[config.mk]
export PLATFORM = ihp-sg13g2
export DESIGN_NAME = uart_receiver
export DESIGN_NICKNAME = d
export VERILOG_FILES = /design/src/rtl/sync_fifo.sv /design/src/rtl/uart_receiver.sv
export SDC_FILE = /design/constraint.sdc
export NUM_CORES = 1
export LEC_CHECK = 0
export BUFFER_PORTS_ARGS = -buffer_cell sg13g2_buf_2
export CORE_ASPECT_RATIO = 2
export CORE_MARGIN = 18
export CORE_UTILIZATION = 25
export CTS_CLUSTER_DIAMETER = 200
export DETAILED_ROUTE_END_ITERATION = 12
export GPL_ROUTABILITY_DRIVEN = 0
export SYNTH_ARGS = -nofsm -noshare
export SYNTH_HDL_FRONTEND = slang
export SYNTH_SLANG_ARGS = --single-unit
[constraint.sdc]
create_clock -name clk -period 1.37 [get_ports clk]
set_input_delay 0.274 -clock clk [delete_from_list [all_inputs] [get_ports clk]]
set_output_delay 0.274 -clock clk [all_outputs]
set_load 0.01 [all_outputs]
[src/rtl/sync_fifo.sv]
// First-word-fall-through FIFO: a pushed word is on rdata the cycle after the push edge.
// A push while full is accepted only if a pop happens on the same edge; otherwise it is dropped.
module sync_fifo #(
  parameter int WIDTH = 8,
  parameter int LOG2  = 2
) (
  input  logic             clk,
  input  logic             rst,
  input  logic             push,
  input  logic [WIDTH-1:0] wdata,
  input  logic             pop,
  output logic [WIDTH-1:0] rdata,
  output logic             empty,
  output logic             full
);
  localparam int DEPTH = 1 << LOG2;

  logic [LOG2:0]      wr_ptr;
  logic [LOG2:0]      rd_ptr;
  logic [WIDTH-1:0]   mem [DEPTH];
  logic               do_push;
  logic               do_pop;

  // Extra pointer bit distinguishes full from empty when the indices match.
  assign empty   = (wr_ptr == rd_ptr);
  assign full    = (wr_ptr[LOG2] != rd_ptr[LOG2]) &&
                   (wr_ptr[LOG2-1:0] == rd_ptr[LOG2-1:0]);
  assign do_pop  = pop && !empty;
  assign do_push = push && (!full || do_pop);
  assign rdata   = empty ? '0 : mem[rd_ptr[LOG2-1:0]];

  always_ff @(posedge clk or posedge rst) begin
    if (rst) begin
      wr_ptr <= '0;
      rd_ptr <= '0;
    end else begin
      if (do_push) wr_ptr <= wr_ptr + 1'b1;
      if (do_pop)  rd_ptr <= rd_ptr + 1'b1;
    end
  end

  always_ff @(posedge clk) begin
    if (do_push) mem[wr_ptr[LOG2-1:0]] <= wdata;
  end
endmodule

[src/rtl/uart_receiver.sv]
// 8N1 UART receiver: 2-flop sync, mid-bit sampling FSM, byte visible one cycle after stop sample.
// Bytes arriving while the FIFO is full and not being read are dropped and flagged as overrun.
module uart_receiver #(
  parameter int CLK_DIV   = 104,
  parameter int FIFO_LOG2 = 2
) (
  input  logic       clk,
  input  logic       rst,
  input  logic       rx,
  input  logic       rd_en,
  input  logic       clr_err,
  output logic [7:0] rd_data,
  output logic       rd_valid,
  output logic       overrun,
  output logic       frame_err
);
  typedef enum logic [2:0] {IDLE, START, DATA, STOP, BREAK} state_t;

  localparam logic [15:0] BIT_CNT  = 16'(CLK_DIV);
  localparam logic [15:0] HALF_CNT = 16'(CLK_DIV / 2);

  logic        rx_meta;
  logic        rxs;
  logic        rxs_d;
  state_t      state;
  logic [15:0] cnt;
  logic [2:0]  bit_idx;
  logic [7:0]  shreg;
  logic        tick;
  logic        push;
  logic        ferr_set;
  logic        pop;
  logic        fifo_empty;
  logic        fifo_full;
  logic        ovr_set;

  // Synchronizer and edge-history flops idle high so reset never looks like a start edge.
  always_ff @(posedge clk or posedge rst) begin
    if (rst) begin
      rx_meta <= 1'b1;
      rxs     <= 1'b1;
      rxs_d   <= 1'b1;
    end else begin
      rx_meta <= rx;
      rxs     <= rx_meta;
      rxs_d   <= rxs;
    end
  end

  assign tick     = (cnt == 16'd1);
  assign push     = (state == STOP) && tick && rxs;
  assign ferr_set = (state == STOP) && tick && !rxs;
  assign pop      = rd_en && rd_valid;
  assign ovr_set  = push && fifo_full && !pop;

  always_ff @(posedge clk or posedge rst) begin
    if (rst) begin
      state   <= IDLE;
      cnt     <= '0;
      bit_idx <= '0;
      shreg   <= '0;
    end else begin
      case (state)
        IDLE: begin
          if (rxs_d && !rxs) begin
            state <= START;
            cnt   <= HALF_CNT;
          end
        end
        START: begin
          if (tick) begin
            cnt     <= rxs ? 16'd0 : BIT_CNT;
            bit_idx <= '0;
            state   <= rxs ? IDLE : DATA;
          end else begin
            cnt <= cnt - 16'd1;
          end
        end
        DATA: begin
          if (tick) begin
            // LSB arrives first, so shift right and insert at the MSB.
            shreg   <= {rxs, shreg[7:1]};
            cnt     <= BIT_CNT;
            bit_idx <= bit_idx + 3'd1;
            if (bit_idx == 3'd7) state <= STOP;
          end else begin
            cnt <= cnt - 16'd1;
          end
        end
        STOP: begin
          if (tick) begin
            cnt   <= '0;
            state <= rxs ? IDLE : BREAK;
          end else begin
            cnt <= cnt - 16'd1;
          end
        end
        BREAK: begin
          if (rxs) state <= IDLE;
        end
        default: state <= IDLE;
      endcase
    end
  end

  // A set event on the same edge as clr_err must win.
  always_ff @(posedge clk or posedge rst) begin
    if (rst) begin
      overrun   <= 1'b0;
      frame_err <= 1'b0;
    end else begin
      if (clr_err) begin
        overrun   <= 1'b0;
        frame_err <= 1'b0;
      end
      if (ovr_set)  overrun   <= 1'b1;
      if (ferr_set) frame_err <= 1'b1;
    end
  end

  sync_fifo #(
    .WIDTH (8),
    .LOG2  (FIFO_LOG2)
  ) u_fifo (
    .clk   (clk),
    .rst   (rst),
    .push  (push),
    .wdata (shreg),
    .pop   (pop),
    .rdata (rd_data),
    .empty (fifo_empty),
    .full  (fifo_full)
  );

  assign rd_valid = !fifo_empty;
endmodule
=== Word-level counts from Yosys, hierarchy flattened ===
Memories as Yosys holds them, arrays and structs flattened.
Cells that the tools add are included.

* Muxes and demuxes: 24
* Add/subtract/negate cells: 4
* Bitwise operators: 0
* Shift-type cells: 0
* Reductions and logical operators: 24
* Multipliers: 0
* $lt $le $gt $ge: 0
* Equal/unequal tests: 15
* Div/mod/pow operators: 0

{| class="wikitable"
|+ Operators with widths
! cell !! number
|-
| $mux 16 || 4
|-
| $pmux 16 s4 || 1
|-
| $mux 3 || 9
|-
| $eq 16x1->1 const B || 1
|-
| $sub 16x1->16 const B || 1
|-
| $pmux 3 s5 || 1
|-
| $ne 2x2->1 const B || 6
|-
| $logic_and 1x1->1 || 10
|-
| $add 3x1->3 const B || 3
|-
| $mux 8 || 1
|-
| $mux 7 || 1
|-
| $eq 3x2->1 const B || 2
|-
| $eq 3x3->1 const B || 2
|-
| $pmux 3 s2 || 1
|-
| $reduce_and 6->1 || 1
|-
| $reduce_bool 2->1 || 3
|-
| $mux 1 || 5
|-
| $logic_not 1->1 || 4
|-
| $reduce_and 2->1 || 2
|-
| $reduce_bool 4->1 || 1
|-
| $eq 3x1->1 const B || 1
|-
| $eq 3x3->1 || 1
|-
| $logic_not 3->1 || 1
|-
| $reduce_and 3->1 || 1
|-
| 4 further kinds || 4
|}

* Flip-flop bits (word level): 41
* Logic and storage cells: 79
* Bits in read-only memories: 0
* Bits in latches: 0
* Memories: 1
* Bits of input ports: 5
* Memory bits (writable): 32

{| class="wikitable"
|+ Memories
! name !! depth !! width !! rd ports !! clocked after Yosys merged registers in !! write ports !! RTL line !! text
|-
| u_fifo.mem || 4 || 8 || 1 || 0 || 1 || sync_fifo.sv:20 || <nowiki>logic [WIDTH-1:0] mem [DEPTH];</nowiki>
|}

=== Logic depth before layout (Yosys ltp) ===
Gate-level depths: netlist of the first run.

* Depth after elaboration: 8
* Mapped depth: 7
* Gate-level depth less buffers: 5

=== Modules after synthesis ===
From an unflattened synthesis of the first run, not the netlist that was laid out.

* Cell total of the unflattened synthesis: 317
* Area, all modules: 6,533.7 um^2

{| class="wikitable"
|+ By module, submodules not included
! module !! area an instance (um^2) !! cells each !! seq. area each (um^2) !! times used
|-
| uart_receiver || 3,320.4 || 197 || 1,714.6 || 1
|-
| sync_fifo || 3,213.3 || 120 || 1,861.6 || 1
|}

=== Least setup slack after synthesis of the first run ===
OpenSTA, ideal clock, no wires.

* Kind: flip-flop to flip-flop
* From: reg cnt[4]
* To: mem u_fifo.mem[0][1]
* Setup slack: 0.121 ns
* Stages on the path, launching flop included: 7
* Clock period less this slack: 1.249 ns
* Path buffers: 1
* Library setup time: 0.122 ns
* Data required time: 1.248 ns
* Arrival: 1.127 ns
* Cells stage by stage: dfrbpq_1 or4_1 or2_1 nor2_2 and4_1 buf_2 mux2_1

* Longest elaborated chain between the ends: 6

{| class="wikitable"
|+ RTL lines
! item !! RTL line !! text
|-
| start: declaration || uart_receiver.sv:26 || <nowiki>logic [15:0] cnt;</nowiki>
|-
| start signal: assignment || uart_receiver.sv:72 || <nowiki>cnt <= rxs ? 16'd0 : BIT_CNT;</nowiki>
|-
| start signal: assignment || uart_receiver.sv:76 || <nowiki>cnt <= cnt - 16'd1;</nowiki>
|-
| start signal: assignment || uart_receiver.sv:87 || <nowiki>cnt <= cnt - 16'd1;</nowiki>
|-
| $eq 16x1->1 || uart_receiver.sv:50 || <nowiki>assign tick = (cnt == 16'd1);</nowiki>
|-
| $logic_and 1x1->1 (2 in series) || uart_receiver.sv:51 || <nowiki>assign push = (state == STOP) && tick && rxs;</nowiki>
|-
| $logic_and 1x1->1 || sync_fifo.sv:29 || <nowiki>assign do_push = push && (!full || do_pop);</nowiki>
|-
| $mux 1 || sync_fifo.sv:43 || <nowiki>if (do_push) mem[wr_ptr[LOG2-1:0]] <= wdata;</nowiki>
|-
| $mux 1 (implied by the code) || sync_fifo.sv:43 ||
|-
| end: declaration || sync_fifo.sv:20 ||
|}

No other way between the ends.

=== Final worst setup path of the first run ===
* From: reg cnt[10]
* To: mem u_fifo.mem[1][4]

The elaborated chain is that of the path after synthesis.

==> out/results.ini, run 1 <==
[logic_synthesis]
yosys.area.top_type=dfrbpq_1
synth_warnings=1
yosysMostFrequentCell=dfrbpq_1
synth-seq-area-share=0.561
synth_top_area_frac=0.561
ys_ff_latch=73
syn_area_per_cell_um2=20.9
syn_area_um2=6370
yosys-top-cells-count=73 x dfrbpq_1, 41 x mux2_1, 25 x o21ai_1
synth.distinct_cells=34
synthTopCellsByArea=dfrbpq_1 56%, mux2_1 12%, mux4_1 4.8%
synthFlopType=dfrbpq_1
synth_cells=305

[critical_path]
path_common_cell=nand4_1
worstPathCellList=nor4_2 > nand4_1 > nor2_2 > buf_1 > nand4_1 > buf_4 > mux2_1
worstPathRequired_ns=1.54
cp_num_buf_inv=2
path_max_fanout=8
crit_family=simple AND/OR/NAND/NOR gates
crit_path_max_incr_delay_ns=0.20
critPathLaunchType=flop
crit_slowest_cell=nand4_1
endpoint_kind=flop
crit_arrival_ns=1.50
critical_path_class=flop to flop

[layout]
area_growth_syn_to_layout_pct=23.3
num_antenna_cells=0
layout-drive-gt1-share=0.140
fin_util=0.314
nets=406
final_cells=406
design_area_um2=7850

[route]
final_antenna_net_count=0
drt_pass1_iterations=4
drt_wl_total_mm=10.5
drt_first_iter_violations=130
metal2_length_mm=6.60
wl_per_cell_um=25.8
wl_metal4_um=335
vias=2514
route.detailed.drc=0
via_per_inst=6.19
route.metal3.wl_mm=3.52

[grt]
grt_max_degree=17
overflow=0
grt_pass1_vias=2555
grt_pass1_wl_mm=16.9
antenna_found_initial=0
grt_use_total=0.0391

[power]
pwr-share-comb=0.172
p_leak_nw=1120
seqPwrFrac=0.480
intPower_mw=5.68
swShare=0.200
p_per_area_nw_per_um2=904
irDropWorstVdd_mv=16.4
pwr-share-clk=0.347
power_mw=7.10
power.switching_mw=1.42

[timing]
drv_slew=0
max_slew_margin=0.874
finalWorstSetupSlack_ns=0.0437
fin_crit_sh=0.968
worst_pin_slew_ns=0.316
tns_ns=0
layout_min_cycle_time_ns=1.33
finalSetupViolations=0
fmax_mhz=754
rsz0062_at_grt=true
drv_fanout=1
clock_skew_ns=0.00588
hold_viol=0
holdWs_ns=0.0924

[floorplanning]
tap_cells=0
die_y_um=262
initial_utilization=0.254
die-area_um2=39000
core_um2=25000
placementRows=59
ios=16
fp.dieW_um=149

[clocking]
root_buffer=buf_8
cts_tree=built
clk_pin_slew_worst_paths_ns=0.03
clock_path_buffers=2
numCtsBuffers=17
cts.sinks=73
clock_tree.htree_level_count=4
clk_latency_ns=0.29

[place]
place_inst=375
port_buffers=15
placed_area_um2=6940
dp_hpwl_mm=8.10
place_ws_ns=-0.0222

[run_status]
violations=max-fanout violations
outcome=finished with violations

[job]
cap_viol_max_count=0

[min_path]
hold_class=input port to flop

==> registers in the layout, indices dropped and copies added, names as in the netlist <==
name and count:
bit_idx 3, cnt 16, frame_err 1, overrun 1, rx_meta 1, rxs 1
rxs_d 1, shreg 8, state 3, u_fifo.mem 32, u_fifo.rd_ptr 3, u_fifo.wr_ptr 3
==> cells in the final DEF, fill, tap and decap left out, types with 9 or more instances in the layout <==
master     n
a21oi_1   10
inv_1     19
and2_1    12
nand2b_1   9
nand2_1   17
buf_2     22
dfrbpq_1  70
o21ai_1   25
buf_16    16
buf_1     34
mux2_1    41
tiehi     32
==> power by group through the flow <==
stage	clock (mW)	combinational [mW]	sequential, mW
floorplan	0	0.862	3.43
global placement	0	1.12	3.42
detailed placement	0	1.15	3.43
CTS	2.51	1.19	3.42
global route	2.59	1.34	3.43
finish	2.47	1.22	3.41
==> final timing paths <==
kind                                     start                          to  slack [ns]  cells after the start
min reg2reg                  rx_meta$_DFF_PP1_               rxs$_DFF_PP1_        0.20                      0
min in group asynchronous                  rst         cnt[15]$_DFFE_PP0P_        0.34                      2
max                        cnt[10]$_DFFE_PP0P_  u_fifo.mem[1][4]$_DFFE_PP_        0.04                      7
max reg2reg                cnt[10]$_DFFE_PP0P_  u_fifo.mem[1][4]$_DFFE_PP_        0.04                      7
max in group asynchronous                  rst        state[0]$_DFFE_PP0P_        0.69                      4
min                                         rx           rx_meta$_DFF_PP1_        0.09                      2
==> layout make-up <==
type | instances | area (µm²)
Fill cell | 1622 | 17200
Sequential cell | 73 | 3580
Multi-Input combinational cell | 200 | 2570
Clock buffer | 17 | 749
Timing Repair Buffer | 65 | 622
Tie cell | 32 | 232
Inverter | 12 | 65.3
Clock inverter | 7 | 38.1
==> cells by family (layout without fill, tap and decap cells) <==
family / Yosys count / count (layout) / share of synthesized area
AO/OA/AOI/OAI: 45 / 45 / 0.0683
buffers and inverters: 31 / 101 / 0.0376
AND/OR/NAND/NOR: 96 / 96 / 0.144
flip-flops: 73 / 73 / 0.561
other: 1 / 32 / 0.00114
XOR/XNOR: 10 / 10 / 0.0228
multiplexers: 49 / 49 / 0.165
==> what timing repair did <==
| action | CTS | global route |
|---|---|---|
| hold buffers | 0 | 0 |
| setup buffers | 2 | 6 |
| pin swaps | 3 | 7 |
| gates resized for setup | 8 | 7 |
| endpoints found under the setup margin | 17 | 55 |
==> worst register-to-register path: stages (launching register included) <==
cell,delay (ns)
dfrbpq_1,0.18
nor4_2,0.19
nand4_1,0.20
nor2_2,0.13
buf_1,0.11
nand4_1,0.12
buf_4,0.14
mux2_1,0.14
==> layer usage <==
metal | track usage | up-vias | part of all wire
Metal1 | - | 1322 | -
Metal2 | 0.116 | 1133 | 0.63
Metal3 | 0.0478 | 59 | 0.34
Metal4 | 0 | 0 | 0.032
Metal5 | 0 | - | 0
(Power assumes the default switching activity.)
==> run 2: changes to the inputs <==
--- a/config.mk
+++ b/config.mk
@@ -6,7 +6,7 @@
 export NUM_CORES = 1
 export LEC_CHECK = 0
 export BUFFER_PORTS_ARGS = -buffer_cell sg13g2_buf_2
-export CORE_ASPECT_RATIO = 2
+export CORE_ASPECT_RATIO = 1.25
 export CORE_MARGIN = 18
 export CORE_UTILIZATION = 25
 export CTS_CLUSTER_DIAMETER = 200
==> run 2 against run 1 <==
Compared with the run above: the flow still finishes with violations (max-fanout violations); worst hold slack is essentially flat; clock skew grew 0.0045 ns; clock power is essentially flat; sequential power about the same; design area decreased by 0.25%; clock-buffer cell count unchanged; first-iteration DRC count is 0.77% lower; global-route usage grew 0.053 points; largest cell class unchanged.
==> out/results.ini, run 2 (synthesis results as in run 1) <==
[run_status]
outcome=finished with violations
violations=max-fanout violations

[layout]
largest_register_ffs=32
final_cells=400
fin_util=0.317
final_common_cell=dfrbpq_1
layout-drive-gt1-share=0.148
fill_cells=1591
layout_common_cells=67 x dfrbpq_1, 41 x mux2_1, 32 x tiehi
area_growth_syn_to_layout_pct=23.0
nets=400
num_antenna_cells=0

[grt]
overflow=0
grt_pass1_wl_mm=16.7
antenna_found_initial=0
grt_use_total=0.0397
grt_max_degree=17
grt_pass1_vias=2531

[job]
cap_viol_max_count=0

[floorplanning]
placementRows=46
fp.dieW_um=179
die_y_um=214
die-area_um2=38300
initial_utilization=0.258
core_um2=24700
ios=16
tap_cells=0

[timing]
fin_crit_sh=0.959
finalWorstSetupSlack_ns=0.0556
worst_pin_slew_ns=0.283
hold_viol=0
rsz0062_at_grt=true
clock_skew_ns=0.0104
max_slew_margin=0.887
fmax_mhz=761
finalSetupViolations=0
drv_fanout=1
drv_slew=0
layout_min_cycle_time_ns=1.31

[place]
dp_hpwl_mm=7.45
place_inst=370
port_buffers=15
place_ws_ns=0.0445

[power]
irDropWorstVdd_mv=19.1
power_mw=7.13
p_leak_nw=1100
p_per_area_nw_per_um2=910

[clocking]
cts_tree=built
root_buffer=buf_8
clock_tree.htree_level_count=4
clk_latency_ns=0.30
clock_path_buffers=2
numCtsBuffers=17
cts.sinks=73
clk_pin_slew_worst_paths_ns=0.03

[min_path]
hold_class=input port to flop

[route]
drt_wl_total_mm=10.4
drt_first_iter_violations=129
vias=2456
wl_per_cell_um=25.9
route.detailed.drc=0
via_per_inst=6.14
drt_pass1_iterations=4
final_antenna_net_count=0

[critical_path]
endpoint_kind=output port
crit_arrival_ns=1.04
worstPathRequired_ns=1.10
critPathLaunchType=flop
critical_path_class=flop to output port
path_max_fanout=8

run 2: cell types whose count changed in the layout (fill, tap and decap cells not counted), moves of 3 or more:
cell,delta
buf_2,-4
dfrbpq_1,-3
dfrbpq_2,+3
buf_1,-3
run 2: repair_timing:
action	in CTS	in global routing
resized for setup	8	11
hold buffers	0	0
setup buffers	3	3
pin swaps	2	11
setup endpoints to repair	8	60
run 2: path summary, 6_finish.rpt:
kind	start	end	slack, ns	cells past startpoint
worst max-delay path	u_fifo.wr_ptr[2]$_DFFE_PP0P_	rd_data[6]	0.06	5
worst min-delay path	rx	rx_meta$_DFF_PP1_	0.09	2
worst max register to register	cnt[10]$_DFFE_PP0P_	u_fifo.mem[0][5]$_DFFE_PP_	0.08	6
worst min register to register	rx_meta$_DFF_PP1_	rxs$_DFF_PP1_	0.19	0
max in group asynchronous	rst	u_fifo.rd_ptr[0]$_DFFE_PP0P_	0.68	3
min in group asynchronous	rst	cnt[11]$_DFFE_PP0P_	0.37	2
run 2: where the power goes:
group,switching [mW],internal [mW]
clock,0.726,1.76
combinational,0.569,0.638
sequential,0.152,3.28
total,1.45,5.68
run 2: final cells by class:
type                    instances  area (µm²)  area share
clock inverters                 7        38.1     0.00486
inverters                      12        65.3     0.00834
flip-flops and latches         73        3590       0.458
tie cells                      32         232      0.0296
repair buffers                 59         579      0.0739
multi-input cells             200        2580       0.330
clock buffers                  17         749      0.0956
run 2: metal layers:
| metal | routed length (µm) | share of wire | vias to the layer above | track usage |
|---|---|---|---|---|
| Metal5 | 3 | 0.00029 | - | 0 |
| Metal4 | 203 | 0.020 | 2 | 0.000818 |
| Metal3 | 4000 | 0.39 | 44 | 0.0564 |
| Metal2 | 6160 | 0.59 | 1099 | 0.107 |
| Metal1 | - | - | 1311 | - |
run 2: critical path, cell delays in order, from the launching register on:
cell      delay [ns]
dfrbpq_1        0.19
xor2_1          0.11
nand3b_1        0.15
buf_4           0.13
and2_1          0.08
buf_2           0.08
run 2: metrics by stage:
stage | cell area (µm²) | setup TNS [ns] | hold WS, ns
finish | 7830 | 0 | 0.0923
global route | 7830 | -0.531 | 0.0818
global placement | 6900 | 0 | 0.184
detailed placement | 6900 | 0 | 0.188
floorplan | 6600 | 0 | 0.184
CTS | 7740 | -0.0132 | 0.0768
==> run 3: changes to the inputs <==
==> constraint.sdc (replaced) <==
create_clock -name clk -period 1.37 [get_ports clk]
set_input_delay 0.137 -clock clk [delete_from_list [all_inputs] [get_ports clk]]
set_output_delay 0.137 -clock clk [all_outputs]
set_load 0.01 [all_outputs]
==> run 3 against run 2 <==
Compared with the run above: the run still ends with max-fanout violations unresolved; setup slack better by 0.025 ns; wire length unchanged; clock-buffer cell count unchanged; design area down 0.53%; sequential share of layout area rose by 0.15 points; clock skew down 0.0062 ns; global-route usage barely moved; register-to-register slack about the same; largest power group unchanged.
==> out/results.ini, run 3 (synthesis results as in run 1) <==
[grt]
grt_use_total=0.0394
grt_pass1_vias=2510
grt_max_degree=17
overflow=0
grt_pass1_wl_mm=16.6
antenna_found_initial=0

[clocking]
numCtsBuffers=17
cts_tree=built
clk_pin_slew_worst_paths_ns=0.03
clock_path_buffers=2
root_buffer=buf_8
clock_tree.htree_level_count=4
cts.sinks=73
clk_latency_ns=0.29

[power]
power_mw=7.11
intPower_mw=5.67
p_leak_nw=1110
p_per_area_nw_per_um2=913
irDropWorstVdd_mv=7.35
pwr-share-comb=0.168
pwr-share-clk=0.349
power.switching_mw=1.45
seqPwrFrac=0.483
swShare=0.203

[floorplanning]
ios=16
placementRows=46
die-area_um2=38300
die_y_um=214
core_um2=24700
tap_cells=0
initial_utilization=0.258
fp.dieW_um=179

[route]
drt_wl_total_mm=10.4
drt_first_iter_violations=156
drt_pass1_iterations=4
final_antenna_net_count=0
top_layer_used=Metal4
wl_per_cell_um=26.0
route.detailed.drc=0
vias=2521
route.metal3.wl_mm=4.08
wl_metal4_um=296
metal2_length_mm=5.98
via_per_inst=6.32

[layout]
fin_util=0.315
nets=399
fill_cells=1585
seq_area_um2=3580
layout-drive-gt1-share=0.138
area_growth_syn_to_layout_pct=22.3
largest_register_ffs=32
final_common_cell=dfrbpq_1
layout_common_cells=71 x dfrbpq_1, 41 x mux2_1, 32 x tiehi
num_antenna_cells=0
multi_input_area_um2=2570
design_area_um2=7790

[timing]
drv_fanout=1
fin_crit_sh=0.941
finalWorstSetupSlack_ns=0.0802
worst_pin_slew_ns=0.305
fmax_mhz=775
hold_viol=0
max_slew_margin=0.878
tns_ns=0
rsz0062_at_grt=true
drv_slew=0
clock_skew_ns=0.00418
layout_min_cycle_time_ns=1.29
finalSetupViolations=0

[place]
place_ws_ns=0.0664
placed_area_um2=6920
dp_hpwl_mm=7.34
port_buffers=15

[job]
cap_viol_max_count=0

[min_path]
hold_class=input port to flop

[critical_path]
path_max_fanout=6
critical_path_class=flop to flop
worstPathRequired_ns=1.55
crit_arrival_ns=1.46
endpoint_kind=flop
critPathLaunchType=flop

[run_status]
violations=max-fanout violations
outcome=finished with violations

run 3: power groups by stage:
stage / combinational, mW / clock [mW] / sequential (mW)
after floorplan: 0.862 / 0 / 3.43
after global placement: 1.10 / 0 / 3.44
after detailed placement: 1.14 / 0 / 3.44
after CTS: 1.16 / 2.52 / 3.42
after global routing: 1.30 / 2.63 / 3.46
final: 1.20 / 2.48 / 3.43
run 3: through the flow:
step,hold slack [ns],std cells
6_report,0.0441,399
5_1_grt,0.0349,399
4_1_cts,0.0340,398
3_5_place_dp,0.186,372
3_3_place_gp,0.185,372
2_1_floorplan,0.184,336
run 3: worst paths after layout:
path                                     from                           end  slack [ns]  depth (start not counted)
max reg2reg                cnt[9]$_DFFE_PP0P_    u_fifo.mem[3][2]$_DFFE_PP_        0.08                          6
min reg2reg                 rx_meta$_DFF_PP1_                 rxs$_DFF_PP1_        0.19                          0
max                        cnt[9]$_DFFE_PP0P_    u_fifo.mem[3][2]$_DFFE_PP_        0.08                          6
max in group asynchronous                 rst  u_fifo.rd_ptr[1]$_DFFE_PP0P_        0.78                          4
min                                   clr_err         frame_err$_DFFE_PP0P_        0.04                          3
min in group asynchronous                 rst          shreg[0]$_DFFE_PP0P_        0.19                          2
run 3: critical path: stages, from the launching register on:
cell	delay, ns
dfrbpq_1	0.18
nor4_2	0.18
nand4_1	0.20
nor2_2	0.15
nand4_1	0.17
buf_4	0.15
mux2_1	0.14
run 3: layout make-up:
cell class,count,area share
Tie cell,32,0.0298
Timing Repair Buffer,58,0.0722
Multi-Input combinational cell,200,0.329
Clock buffer,17,0.0962
Clock inverter,7,0.00489
Inverter,12,0.00838
Sequential cell,73,0.459
run 3: routing by layer:
| metal | vias to the layer above | GRT usage |
|---|---|---|
| Metal5 | - | 0 |
| Metal4 | 0 | 0.000234 |
| Metal3 | 65 | 0.0560 |
| Metal2 | 1146 | 0.107 |
| Metal1 | 1310 | - |
run 3: timing repair:
item	in CTS	in global routing
endpoints found under the setup margin	8	36
resized for setup	2	7
hold buffers	1	0
endpoints found under the hold margin	1	0
pin swaps	0	5
setup buffers	1	1
gates cloned	0	0
